File: src/rtl/count_divider_mc.sv
// count_divider_mc: independent per-channel programmable clock dividers with toggle or pulse output
module count_divider_mc #(
  parameter int WIDTH    = 7,
  parameter int CHANNELS = 2
) (
  input  logic                      clock,
  input  logic                      reset_n,
  input  logic [CHANNELS-1:0]       load,
  input  logic [CHANNELS-1:0]       enable,
  input  logic [CHANNELS-1:0]       mode,
  input  logic [CHANNELS*WIDTH-1:0] period,
  output logic [CHANNELS*WIDTH-1:0] count,
  output logic [CHANNELS-1:0]       tc,
  output logic [CHANNELS-1:0]       result
);
  typedef enum logic {IDLE, RUN} state_t;

  for (genvar c = 0; c < CHANNELS; c++) begin : g_ch
    state_t           state;
    logic [WIDTH-1:0] cnt;
    logic [WIDTH-1:0] shadow;
    logic [WIDTH-1:0] p;
    logic             tc_r;
    logic             res_r;

    assign p = period[c*WIDTH +: WIDTH];
    assign count[c*WIDTH +: WIDTH] = cnt;
    assign tc[c] = tc_r;
    assign result[c] = res_r;

    // Channel FSM: load restarts from the live period; a zero count reloads from the live period and fires tc
    always_ff @(posedge clock or negedge reset_n) begin
      if (!reset_n) begin
        state  <= IDLE;
        cnt    <= '0;
        shadow <= '0;
        tc_r   <= 1'b0;
        res_r  <= 1'b0;
      end else if (load[c]) begin
        state  <= RUN;
        cnt    <= p;
        shadow <= p;
        tc_r   <= 1'b0;
      end else if (state == RUN) begin
        if (!enable[c]) begin
          tc_r <= 1'b0;
        end else if (cnt == '0) begin
          cnt    <= p;
          shadow <= p;
          tc_r   <= 1'b1;
          res_r  <= mode[c] ? 1'b1 : ~res_r;
        end else begin
          cnt   <= cnt - 1'b1;
          tc_r  <= 1'b0;
          res_r <= mode[c] ? 1'b0 : res_r;
        end
      end
    end

    // The running count never exceeds the period it was started from
    a_bound: assert property (@(posedge clock) disable iff (!reset_n) cnt <= shadow);
  end
endmodule

File: config.mk
export PLATFORM = asap7
export DESIGN_NAME = count_divider_mc
export DESIGN_NICKNAME = d
export VERILOG_FILES = /design/src/rtl/count_divider_mc.sv
export SDC_FILE = /design/constraint.sdc
export NUM_CORES = 1
export LEC_CHECK = 0
export BUFFER_PORTS_ARGS = -buffer_cell BUFx3_ASAP7_75t_R
export CAP_MARGIN = 40
export CORE_MARGIN = 1
export CORE_UTILIZATION = 48
export CORNER = TC
export CTS_BUF_LIST = BUFx16f_ASAP7_75t_R
export CTS_CLUSTER_DIAMETER = 40
export DETAILED_ROUTE_END_ITERATION = 7
export PLACE_DENSITY_LB_ADDON = 0.08
export SLEW_MARGIN = 10
export SYNTH_ARGS = -nofsm -noshare
export SYNTH_HDL_FRONTEND = slang
export SYNTH_SLANG_ARGS = --single-unit
File: constraint.sdc
# times in ps, capacitances in fF
create_clock -name clock -period 220 [get_ports clock]
set_input_delay 22 -clock clock [delete_from_list [all_inputs] [get_ports clock]]
set_output_delay 22 -clock clock [all_outputs]
set_load 5 [all_outputs]
* Word-level counts from Yosys, hierarchy flattened
Index checks and enable logic that the tools add are counted.
** Storage, ports and cells
- Register bits after elaboration :: 20
- Input bits :: 22
- Output and inout bits :: 18
- Logic and storage cells :: 48
** Operators by class
- Add/sub/neg operators :: 2
- Multiplexer cells :: 22
- Bitwise operators :: 4
- Reductions and logical operators :: 12
** Operators by type and width (count)
- 7-bit two-way mux :: 8
- 7-bit logical NOT :: 2
- 1-bit two-way mux :: 14
- 7-bit by 1-bit subtractor with 7-bit output, second input constant :: 2
- 2-bit nonzero test :: 6
- 4-bit AND reduction :: 2
- 1-bit inverter :: 4
- 2-bit AND reduction :: 2

* Longest topological paths before layout
Gate-level depths: netlist of the first run.
- Depth after elaboration :: 5
- Gate-level depth with buffers :: 5
- Mapped depth without buffers :: 4

* Least setup slack after synthesis of the first run
No wires, ideal clock.
- Path kind :: register -> register
- Start point :: register g_ch[1].cnt[1]
- End point :: register g_ch[1].cnt[4]
- Library setup time :: 18.8 ps
- Arrival :: 205.0 ps
- Data required time :: 201.2 ps
- Path slack :: -3.8 ps
- Cell stages (with the launch flop) :: 5
- Buffers on the path :: 0
- Period minus slack after synthesis :: 223.8 ps
- Cell sequence :: DFFASRHQNx1 AND4x2 AND4x2 OA22x2 OA22x2
** Between the ends
- Word-level cells in the longest chain between the ends :: 5
- Elaborated cells between the ends (all ways) :: 6
- Classes of those cells :: add/sub: 1; mux: 4; reduce/logical: 1
** Ends and longest elaborated chain
- start, declared :: line 20 : logic [WIDTH-1:0] cnt;
- start signal, assigned :: line 41 : cnt <= p;
- start signal, assigned :: line 48 : cnt <= p;
- start signal, assigned :: line 53 : cnt <= cnt - 1'b1;
- 7-bit by 1-bit subtractor with 7-bit output / 7-bit logical NOT (equally long branches) :: line 53, 47
- 7-bit two-way mux (*) :: line 47 : end else if (cnt == '0) begin
- 7-bit two-way mux (*) :: line 45 : if (!enable[c]) begin
- 7-bit two-way mux (*) :: line 44 : end else if (state == RUN) begin
- 7-bit two-way mux (*) :: line 39 : end else if (load[c]) begin
Mark *: on every way between the ends. The rest lies on a longest branch, timed or not. The select of a mux whose other input is x is not followed.
A chain may end at the register's enable or synchronous reset.

* Worst setup path after layout of the first run
- Start point :: register g_ch[1].cnt[2]
- End point :: register g_ch[1].cnt[4]
Same word-level chain as after synthesis.

==> results.md, run 1 <==
* Worst Path Required at 240 ps
* Core ar. at ~37 um^2
* First-pass GRT wire length at 639 um
* Pwr/cell area at roughly 15000 nW/um^2
* Most common cell after layout, fill and taps aside: BUFx3
* Synth Register Bits at 20
* Max VDD drop at between 0.005 and 0.006 V
* Unrepaired setup endpoints after global routing: false
* WS Path Type: reg -> reg
* Post-route cell area at approximately 26 um^2
* Global-route usage over all layers at 0.0736
* Status: completed
* Max-Slew Margin vs Limit at 0.806
* Ordered list of cells on the worst path: AND4x2 -> AND4x2 -> OA22x2 -> OA22x2
* Via count at 1495
* Netlist cell types at 32
* 1st-iter DRT viols at 31
* R2R setup slack at 5 ps
* Post-layout min period at between 200 and 250 ps
* Fill cells at 214
* Clock insertion delay at the later pin of the skew report at roughly 36 ps
* Area growth, synth to finish at 41.5%
* Dpl cell area at around 25 um^2
* TritonCTS buffer count at 3
* Simple-gate share of the synthesized area at 0.209
* Initial Utilization at 0.506
* Slew @ Worst Pin at approximately 62 ps
* Fmax at approximately 4600 MHz
* Reg-to-Reg Start: g_ch[1].cnt[2]$_DFFE_PN0P_
* Final worst-path cycle share at 0.979
* Clock Sinks at 20
* IO Pins at 40
* Share of cells above drive strength 1 at 0.440
* Row cnt at 22
* P_sw at 0.120 mW
* Drt drc at 0
* Die Wd at between 8 and 9 um
* Synth Instances at between 100 and 150
* Switching share of power at 0.312
* DIE AREA at approximately 67 um^2
* Critical Path Start Type: flip-flop
* Design Power at ~0.38 mW
* Avg Cell Area, Syn at around 0.14 um^2
* CP arrival at about 240 ps
* Setup_tns at 0 ps
* Finish-stage setup viols at 0
* Slew Viols, Final at 0
* R2r worst-path depth at 4
* RePlAce Congestion at 0.509
* Largest family of logic cells by synthesized area: compound AO/OA/AOI/OAI gates
* Mapped cell area at roughly 18 um^2
* Gate power share at 0.358
* Crit end category: flip-flop
* XOR/XNOR share of the synthesized area at 0.0521
* CTS tree: built
* Crit path max fanout at 4
* Commonest cells after routing, fill and taps aside: BUFx3, INVx1, DFFASRHQNx1, TIEHIx1
* Routed WL per cell at around 1.5 um
* Crit-path max cell delay at ~66 ps
* Seq. cell area at between 7 and 8 um^2
* Worst path slowest cell: DFFASRHQNx1
* Top post-synthesis cells by area: DFFASRHQNx1, INVx1, OA22x2
* PostCTS Resize Cnt at 0
* Reg power frac at 0.283
* Final Hold Vio Count at 0
* Sink of the worst hold path: g_ch[0].cnt[6]$_DFFE_PN0P_
* Die Y at a little over 8 um
* Worst hold path depth at 3
* Main synth FF type: DFFASRHQNx1
* Post-synth top area cell: DFFASRHQNx1
* Async SR Flop Fraction at 1.00
* Antenna Cells at 0
* P_leak at approximately 20 nW
* IO Port Bufs at 39
* Via density at just under 6
* Grt ovf at 0
* Final clock skew at about 1.3 ps
* Area fraction in compound gates after synthesis at 0.226
* Sequential area share after synthesis at 0.410
* Post-Layout Cell Count at about 250
* Reg2reg end: g_ch[1].cnt[4]$_DFFE_PN0P_
* CTS Buffer Depth at 2
* Final Net Count at 230
* Adder-cell area share of the yosys netlist at 0
* DR pass1 iterations at 2
* Max Cap Viol at 0
* Pint at approximately 0.26 mW
* CTS Root Cell: BUFx16f
* H-tree levels at 1
* Hold path start: period[6]
* Yosys top cell area share at 0.410
* Clock power share at 0.359
* Final wirelength at approximately 380 um
* Vias in the first global route at roughly 1500
* Yosys warns at 1
* Multi-input combinational cell area at ~9.0 um^2
* Total placed cells including tap cells at 244
* Largest net degree at the start of global routing at 21
* DRT antenna net count at 0
* Clock slew at reported path FFs at just over 10 ps
* Hpwl dp at between 300 and 400 um
* Util after Layout at 0.715
* Hold/Removal Path Class: in -> reg
registers in the layout (all words and copies together), names as in the netlist:
name,flops
g_ch.cnt,14
g_ch.res_r,2
g_ch.state,2
g_ch.tc_r,2
repair_timing:
| item | CTS | global route |
|---|---|---|
| hold endpoints to repair | 20 | 0 |
| pin swaps | 2 | 1 |
| hold buffers | 1 | 0 |
| endpoints found under the setup margin | 1 | 1 |
| setup buffers | 1 | 1 |
how the worst max path moves through the flow:
stage / from / to / cells after the start / slack [ps]
after floorplan: g_ch[1].cnt[1]$_DFFE_PN0P_ / g_ch[1].cnt[4]$_DFFE_PN0P_ / 4 / -4
after global placement: g_ch[1].cnt[1]$_DFFE_PN0P_ / g_ch[1].cnt[4]$_DFFE_PN0P_ / 4 / 4
after detailed placement: g_ch[1].cnt[1]$_DFFE_PN0P_ / g_ch[1].cnt[4]$_DFFE_PN0P_ / 4 / -0.6
after CTS: g_ch[1].cnt[2]$_DFFE_PN0P_ / g_ch[1].cnt[4]$_DFFE_PN0P_ / 4 / 0.7
after global routing: g_ch[1].cnt[2]$_DFFE_PN0P_ / g_ch[1].cnt[4]$_DFFE_PN0P_ / 4 / 1
final: g_ch[1].cnt[2]$_DFFE_PN0P_ / g_ch[1].cnt[4]$_DFFE_PN0P_ / 4 / 5
cells in the mapped netlist (3+ instances only):
master and instances:
OA211x2 3, OA22x2 8, OAI21x1 4, AOI21x1 3, BUFx2 6, XNOR2x2 6
AND4x2 4, NAND2x1 7, NOR2x1 3, INVx1 27, AND4x1 5, AO21x1 5
AND3x1 8, DFFASRHQNx1 20, OR3x1 4
worst max-delay path, delay by kind of cell (launching register included):
| family | cells | cell delay, ps |
|---|---|---|
| flip-flops | 1 | 66 |
| AND/OR/NAND/NOR | 2 | 85 |
| AO/OA/AOI/OAI | 2 | 48 |
metal layers:
metal	track usage	routed length (um)	vias to the layer above
M4	0.0227	33	27
M7	0	0	-
M3	0.139	178	81
M6	0	0	0
M1	-	-	588
M5	0.0341	23	0
M2	0.168	144	799
power by group through the flow:
stage | sequential (mW) | combinational, mW | clock (mW)
detailed placement | 0.111 | 0.135 | 0
global placement | 0.111 | 0.133 | 0
global route | 0.109 | 0.144 | 0.143
CTS | 0.109 | 0.138 | 0.139
floorplan | 0.114 | 0.0818 | 0
finish | 0.109 | 0.138 | 0.138
cell families after synthesis:
family / Yosys count
flip-flops: 20
AND/OR/NAND/NOR: 39
buffers and inverters: 35
XOR/XNOR: 6
other: 1
AO/OA/AOI/OAI: 32
area by class of cell:
| type | count | share of cell area |
|---|---|---|
| Timing Repair Buffer | 59 | 0.199 |
| Sequential cell | 20 | 0.290 |
| Tie cell | 20 | 0.0334 |
| Multi-Input combinational cell | 77 | 0.344 |
| Clock inverter | 1 | 0.00223 |
| Clock buffer | 3 | 0.0368 |
| Tap cell | 44 | 0.0491 |
| Inverter | 27 | 0.0452 |
stage by stage:
step                      setup slack [ps]  hold WS (ps)
after floorplan                      -3.80         0.837
after global placement                3.59          28.4
after detailed placement            -0.647          28.9
after CTS                            0.707          3.59
after global routing                  1.25          3.45
final                                 4.64          4.15
Power figures use the tool's default switching activity.
==> run 2, diff against run 1 <==
--- a/config.mk
+++ b/config.mk
@@ -14,6 +14,7 @@
 export CTS_CLUSTER_DIAMETER = 40
 export DETAILED_ROUTE_END_ITERATION = 7
 export PLACE_DENSITY_LB_ADDON = 0.08
+export RECOVER_POWER = 100
 export SLEW_MARGIN = 10
 export SYNTH_ARGS = -nofsm -noshare
 export SYNTH_HDL_FRONTEND = slang
==> run 2 against run 1 <==
First-iteration DRC count fell by 23%. Cell count stayed put. Sequential share of layout area grew 0.38 points. Non-clock buffer count is the same. Critical path type unchanged. Largest cell class unchanged. Highest routed layer unchanged.
==> results.md, run 2 (synthesis results as in run 1) <==
* Total placed cells including tap cells at around 240
* Pwr/cell area at 14700 nW/um^2
* Clock Sinks at 20
* DRT antenna net count at 0
* DR pass1 iterations at 2
* Via count at roughly 1500
* DP Worst Slack at -0.647 ps
* Crit end category: flip-flop
* Worst hold path depth at 3
* TritonCTS buffer count at 3
* CTS Buffer Depth at 2
* Gate power share at 0.350
* Final wirelength at roughly 380 um
* Global-route usage over all layers at 0.0736
* Hpwl dp at about 310 um
* Final worst-path cycle share at 0.975
* Reg-to-Reg Start: g_ch[1].cnt[2]$_DFFE_PN0P_
* Routed WL per cell at approximately 1.5 um
* M2 Wirelength at about 140 um
* Util after Layout at 0.706
* P_leak at approximately 19 nW
* Design Power at approximately 0.38 mW
* Clock insertion delay at the later pin of the skew report at 36 ps
* Fill cells at about 220
* First-pass GRT wire length at between 600 and 700 um
* P_sw at around 0.12 mW
* Clock power share at 0.364
* Initial Utilization at 0.506
* Largest net degree at the start of global routing at 21
* Worst path slowest cell: DFFASRHQNx1
* Area growth, synth to finish at 39.7%
* M4 WL at about 34 um
* Hold WS at ~4.1 ps
* Row cnt at 22
* Most common cell after layout, fill and taps aside: BUFx3
* Unrepaired setup endpoints after global routing: false
* Switching share of power at 0.315
* Max VDD drop at ~0.0057 V
* Share of cells above drive strength 1 at 0.440
* Core ar. at 36.6 um^2
* PostCTS Resize Cnt at 0
* Status: completed
* RePlAce Congestion at about 0.51
* H-tree levels at 1
* WS Path Type: reg -> reg
* Via density at roughly 6
* DIE AREA at 67.3 um^2
* Vias in the first global route at about 1500
* Hold path start: period[6]
* Reg2reg end: g_ch[1].cnt[4]$_DFFE_PN0P_
* Final Net Count at 230
* Pint at 0.260 mW
* Finish-stage setup viols at 0
* 1st-iter DRT viols at 24
* CP arrival at 234 ps
* Crit-path max cell delay at about 66 ps
* Slew Viols, Final at 0
* Setup ws final at between 5 and 6 ps
* Worst Path Required at roughly 240 ps
* Setup_tns at 0 ps
* Final Hold Vio Count at 0
* Critical Path Start Type: flip-flop
* Post-Layout Cell Count at roughly 250
* Die Wd at 8.21 um
* Largest Register: g_ch.cnt
* DR WL M3 at 179 um
* R2R setup slack at 5 ps
* Crit path max fanout at 4
* Final clock skew at around 1.3 ps
* Ordered list of cells on the worst path: AND4x2 -> AND4x2 -> OA22x2 -> OA22x2
* Drt drc at 0
* Post-layout min period at 215 ps
* R2r worst-path depth at 4
* Sink of the worst hold path: g_ch[0].cnt[6]$_DFFE_PN0P_
* Slew @ Worst Pin at 89.7 ps
* Post-route cell area at ~26 um^2
* IO Pins at 40
* Max reg flops at 14
* CP Launch Point: g_ch[1].cnt[2]$_DFFE_PN0P_
* Die Y at 8.21 um
* Hold/Removal Path Class: in -> reg
* Max-Slew Margin vs Limit at 0.720
* Grt ovf at 0
* Max Cap Viol at 0
* CTS Root Cell: BUFx16f
* Dpl cell area at between 20 and 25 um^2
* Fmax at roughly 4700 MHz
* Commonest cells after routing, fill and taps aside: BUFx3, INVx1, BUFx2
* IO Port Bufs at 39
* Antenna Cells at 0
* Clock slew at reported path FFs at a little over 10 ps
* Reg power frac at 0.286
* CTS tree: built
-- run 2: worst max-delay path by stage --
stage,cells past startpoint,endpoint,slack (ps)
2_1_floorplan,4,g_ch[1].cnt[4]$_DFFE_PN0P_,-4
6_report,4,g_ch[1].cnt[4]$_DFFE_PN0P_,5
4_1_cts,4,g_ch[1].cnt[4]$_DFFE_PN0P_,0.7
3_3_place_gp,4,g_ch[1].cnt[4]$_DFFE_PN0P_,4
3_5_place_dp,4,g_ch[1].cnt[4]$_DFFE_PN0P_,-0.6
5_1_grt,4,g_ch[1].cnt[4]$_DFFE_PN0P_,2
-- run 2: worst max-delay path, delay by kind of cell, from the launching register on --
family,cells,cell delay [ps]
AOI/OAI and AO/OA,2,48
DFF,1,66
and+or+nand+nor,2,85
-- run 2: per-layer routing --
metal  track usage  vias up  share of wire
M1               -      588              -
M2           0.168      800           0.38
M3           0.139       83           0.47
M4          0.0227       27          0.089
M5          0.0341        0          0.055
M6               0        0              0
M7               0        -              0
-- run 2: power groups by stage --
stage / Combinational, mW / Clock (mW) / Sequential, mW
floorplan: 0.0818 / 0 / 0.114
global placement: 0.133 / 0 / 0.111
detailed placement: 0.135 / 0 / 0.111
CTS: 0.138 / 0.139 / 0.109
global route: 0.139 / 0.143 / 0.109
finish: 0.133 / 0.138 / 0.109
-- run 2: final cells by class --
class                      count  area (um^2)  area share
sequential                    20         7.58       0.294
tap                           44         1.28      0.0497
tie                           20        0.875      0.0339
timing repair buffer          59         4.87       0.189
clock inverter                 1       0.0583     0.00226
inverter                      27         1.18      0.0457
clock buffer                   3        0.962      0.0373
multi-input combinational     77         9.01       0.349
-- run 2: repair_timing --
item / in CTS / in global routing
pin swaps: 2 / 1
setup buffers: 1 / 1
hold buffers: 1 / 0
endpoints found under the setup margin: 1 / 1
hold endpoints to repair: 20 / 0
==> run 3, diff against run 2 <==
--- a/config.mk
+++ b/config.mk
@@ -5,15 +5,16 @@
 export SDC_FILE = /design/constraint.sdc
 export NUM_CORES = 1
 export LEC_CHECK = 0
+export ABC_AREA = 1
 export BUFFER_PORTS_ARGS = -buffer_cell BUFx3_ASAP7_75t_R
 export CAP_MARGIN = 40
 export CORE_MARGIN = 1
-export CORE_UTILIZATION = 48
+export CORE_UTILIZATION = 49
 export CORNER = TC
 export CTS_BUF_LIST = BUFx16f_ASAP7_75t_R
 export CTS_CLUSTER_DIAMETER = 40
 export DETAILED_ROUTE_END_ITERATION = 7
-export PLACE_DENSITY_LB_ADDON = 0.08
+export PLACE_DENSITY = 0.78
 export RECOVER_POWER = 100
 export SLEW_MARGIN = 10
 export SYNTH_ARGS = -nofsm -noshare
==> run 3 against run 2 <==
Fmax up 0.62%. Largest cell class unchanged. Clock skew up 0.36 ps. Cell count is 12% higher. Combinational power increased by 11%. Clock power barely moved. Via count grew 3.9%. Synthesized cell count up 19%. Sequential power about the same.
==> results.md, run 3 <==
* 1st-iter DRT viols at 2
* Adder-cell area share of the yosys netlist at 0
* Finish-stage setup viols at 0
* Main synth FF type: DFFASRHQNx1
* Via count at around 1600
* Commonest cells after routing, fill and taps aside: BUFx3, OAI21x1, INVx1
* DIE AREA at 71.6 um^2
* Drt drc at 0
* DP Worst Slack at -7.25 ps
* WS Path Type: reg -> reg
* R2r worst-path depth at 6
* Die Y at 8.46 um
* Max-Slew Margin vs Limit at 0.726
* M4 Resource Use GR at 0.0258
* Crit end category: flip-flop
* CP Launch Point: g_ch[0].cnt[1]$_DFFE_PN0P_
* IO Port Bufs at 39
* Slew @ Worst Pin at about 88 ps
* Area fraction in compound gates after synthesis at 0.234
* Vias in the first global route at 1562
* DRT antenna net count at 0
* Status: completed
* Ordered list of cells on the worst path: NAND2x2 -> NOR2x2 -> AOI21x1 -> BUFx2 -> NOR2x1 -> OAI21x1
* Initial Utilization at 0.513
* Most common cell after layout, fill and taps aside: BUFx3
* Yosys top cell area share at 0.370
* P_leak at around 20 nW
* XOR/XNOR share of the synthesized area at 0.0392
* CTS tree: built
* Yosys warns at 1
* Largest net degree at the start of global routing at 21
* Largest Register: g_ch.cnt
* Netlist cell types at 19
* Worst path slowest cell: DFFASRHQNx1
* Avg Cell Area, Syn at approximately 0.13 um^2
* Final worst-path cycle share at 0.969
* Pwr/cell area at ~14000 nW/um^2
* H-tree levels at 1
* Final wirelength at 415 um
* Simple-gate share of the synthesized area at 0.268
* Final Net Count at around 260
* Max VDD drop at between 0.005 and 0.006 V
* Area growth, synth to finish at 38.4%
* Die Wd at roughly 8.5 um
* Share of cells above drive strength 1 at 0.352
* DR pass1 iterations at 2
* Via density at 5.52
* Post-synth top cells: OAI21x1, INVx1, NAND2x1
* Antenna Cells at 0
* Synth Register Bits at 20
* Reg-to-Reg Start: g_ch[0].cnt[1]$_DFFE_PN0P_
* Synth Instances at roughly 160
* Mapped cell area at a little over 20 um^2
* CTS Root Cell: BUFx16f
* Clock insertion delay at the later pin of the skew report at 37 ps
* Max reg flops at 14
* Final clock skew at roughly 1.6 ps
* Levels on crit path at 6
* Grt ovf at 0
* Most common cell in the netlist: OAI21x1
* Setup ws final at just under 7 ps
* Hold/Removal Path Class: in -> reg
* First-pass GRT wire length at between 600 and 700 um
* Most used routing layer: M3
* Hpwl dp at about 350 um
* Sequential area share after synthesis at 0.370
* R2R setup slack at approximately 7 ps
* Worst Setup EP: g_ch[0].cnt[4]$_DFFE_PN0P_
* Largest family of logic cells by synthesized area: simple AND/OR/NAND/NOR gates
* Post-synth top area cell: DFFASRHQNx1
* CTS Buffer Depth at 2
* Core ar. at 39.9 um^2
* Top post-synthesis cells by area: DFFASRHQNx1, OAI21x1, NAND2x1
* Worst Path Required at 238 ps
* PostCTS Resize Cnt at 0
* Post-layout min period at between 200 and 250 ps
* Crit-path max cell delay at 71 ps
* IO Pins at 40
* Row cnt at 23
* Max Cap Viol at 0
* Critical Path Start Type: flip-flop
* Setup_tns at 0 ps
* Final Hold Vio Count at 0
* Routed WL per cell at about 1.5 um
* CP arrival at between 200 and 250 ps
* Async SR Flop Fraction at 1.00
* Unrepaired setup endpoints after global routing: false
* Clock Sinks at 20
* Top Family by Delay on Critical Path: flip-flops
* Reg2reg end: g_ch[0].cnt[4]$_DFFE_PN0P_
* GR Layer Usage M3 at 0.164
* RePlAce Congestion at 0.508
* M2 Usage GRT at 0.161
* Crit path max fanout at 5
* Slew Viols, Final at 0
* Buffers and inverters on the worst path at 1
* Clock slew at reported path FFs at about 11 ps
* Global-route usage over all layers at 0.0786
* Fmax at approximately 4700 MHz
* TritonCTS buffer count at 3
==> run 3: worst min path at each step <==
| stage | slack [ps] | cells past startpoint | start | end |
|---|---|---|---|---|
| after floorplan | 0.8 | 0 | reset_n | g_ch[0].cnt[0]$_DFFE_PN0P_ |
| after global placement | 28 | 1 | reset_n | g_ch[1].cnt[0]$_DFFE_PN0P_ |
| after global routing | 6 | 3 | period[8] | g_ch[1].cnt[1]$_DFFE_PN0P_ |
| after detailed placement | 28 | 1 | reset_n | g_ch[1].cnt[0]$_DFFE_PN0P_ |
| after CTS | 6 | 3 | period[1] | g_ch[0].cnt[1]$_DFFE_PN0P_ |
| final | 5 | 3 | period[1] | g_ch[0].cnt[1]$_DFFE_PN0P_ |
==> run 3: timing repair <==
item                                   CTS  global route
setup buffers                            2             2
hold buffers                             1             0
pin swaps                                1             1
endpoints found under the hold margin   20             0
setup endpoints to repair                3             3
==> run 3: layer usage <==
| metal | share of wire | routed length (um) |
|---|---|---|
| M2 | 0.34 | 141 |
| M3 | 0.50 | 209 |
| M4 | 0.089 | 37 |
| M5 | 0.060 | 25 |
| M6 | 0 | 0 |
| M7 | 0 | 0 |
==> run 3: where the power goes <==
group,switching (mW),internal (mW)
registers,0.0103,0.0989
logic,0.0869,0.0613
clock network,0.0440,0.0962
==> run 3: cell type report <==
cell class / instances / area (um^2)
clock buffer: 3 / 0.962
sequential: 20 / 7.58
multi-input combinational: 102 / 11.1
timing repair buffer: 61 / 5.10
tap: 46 / 1.34
fill: 204 / 11.6
inverter: 29 / 1.33
clock inverter: 1 / 0.0729
tie: 20 / 0.875
==> run 3: tightest hold or removal path: cells and delay by family <==
family	cells	cell delay, ps
AOI/OAI and AO/OA	2	18
buffers and inverters	1	14
==> run 3: per-stage QoR <==
step	instances	utilization	hold WS (ps)	total power [mW]	instance area (um^2)
floorplan	177	-	0.837	0.207	21.3
detailed placement	273	0.680	28.2	0.260	27.1
finish	282	0.710	4.96	0.398	28.3
global route	282	0.710	5.55	0.409	28.3
CTS	280	0.714	5.59	0.401	28.5
global placement	273	0.680	28.4	0.257	27.1
==> run 3: cell families (layout without fill, tap and decap cells) <==
kind of cell | after synthesis | in the layout
AOI/OAI and AO/OA | 41 | 41
other | 1 | 20
buffers and inverters | 35 | 94
DFF | 20 | 20
xor gates and xnor gates | 5 | 5
and+or+nand+nor | 56 | 56
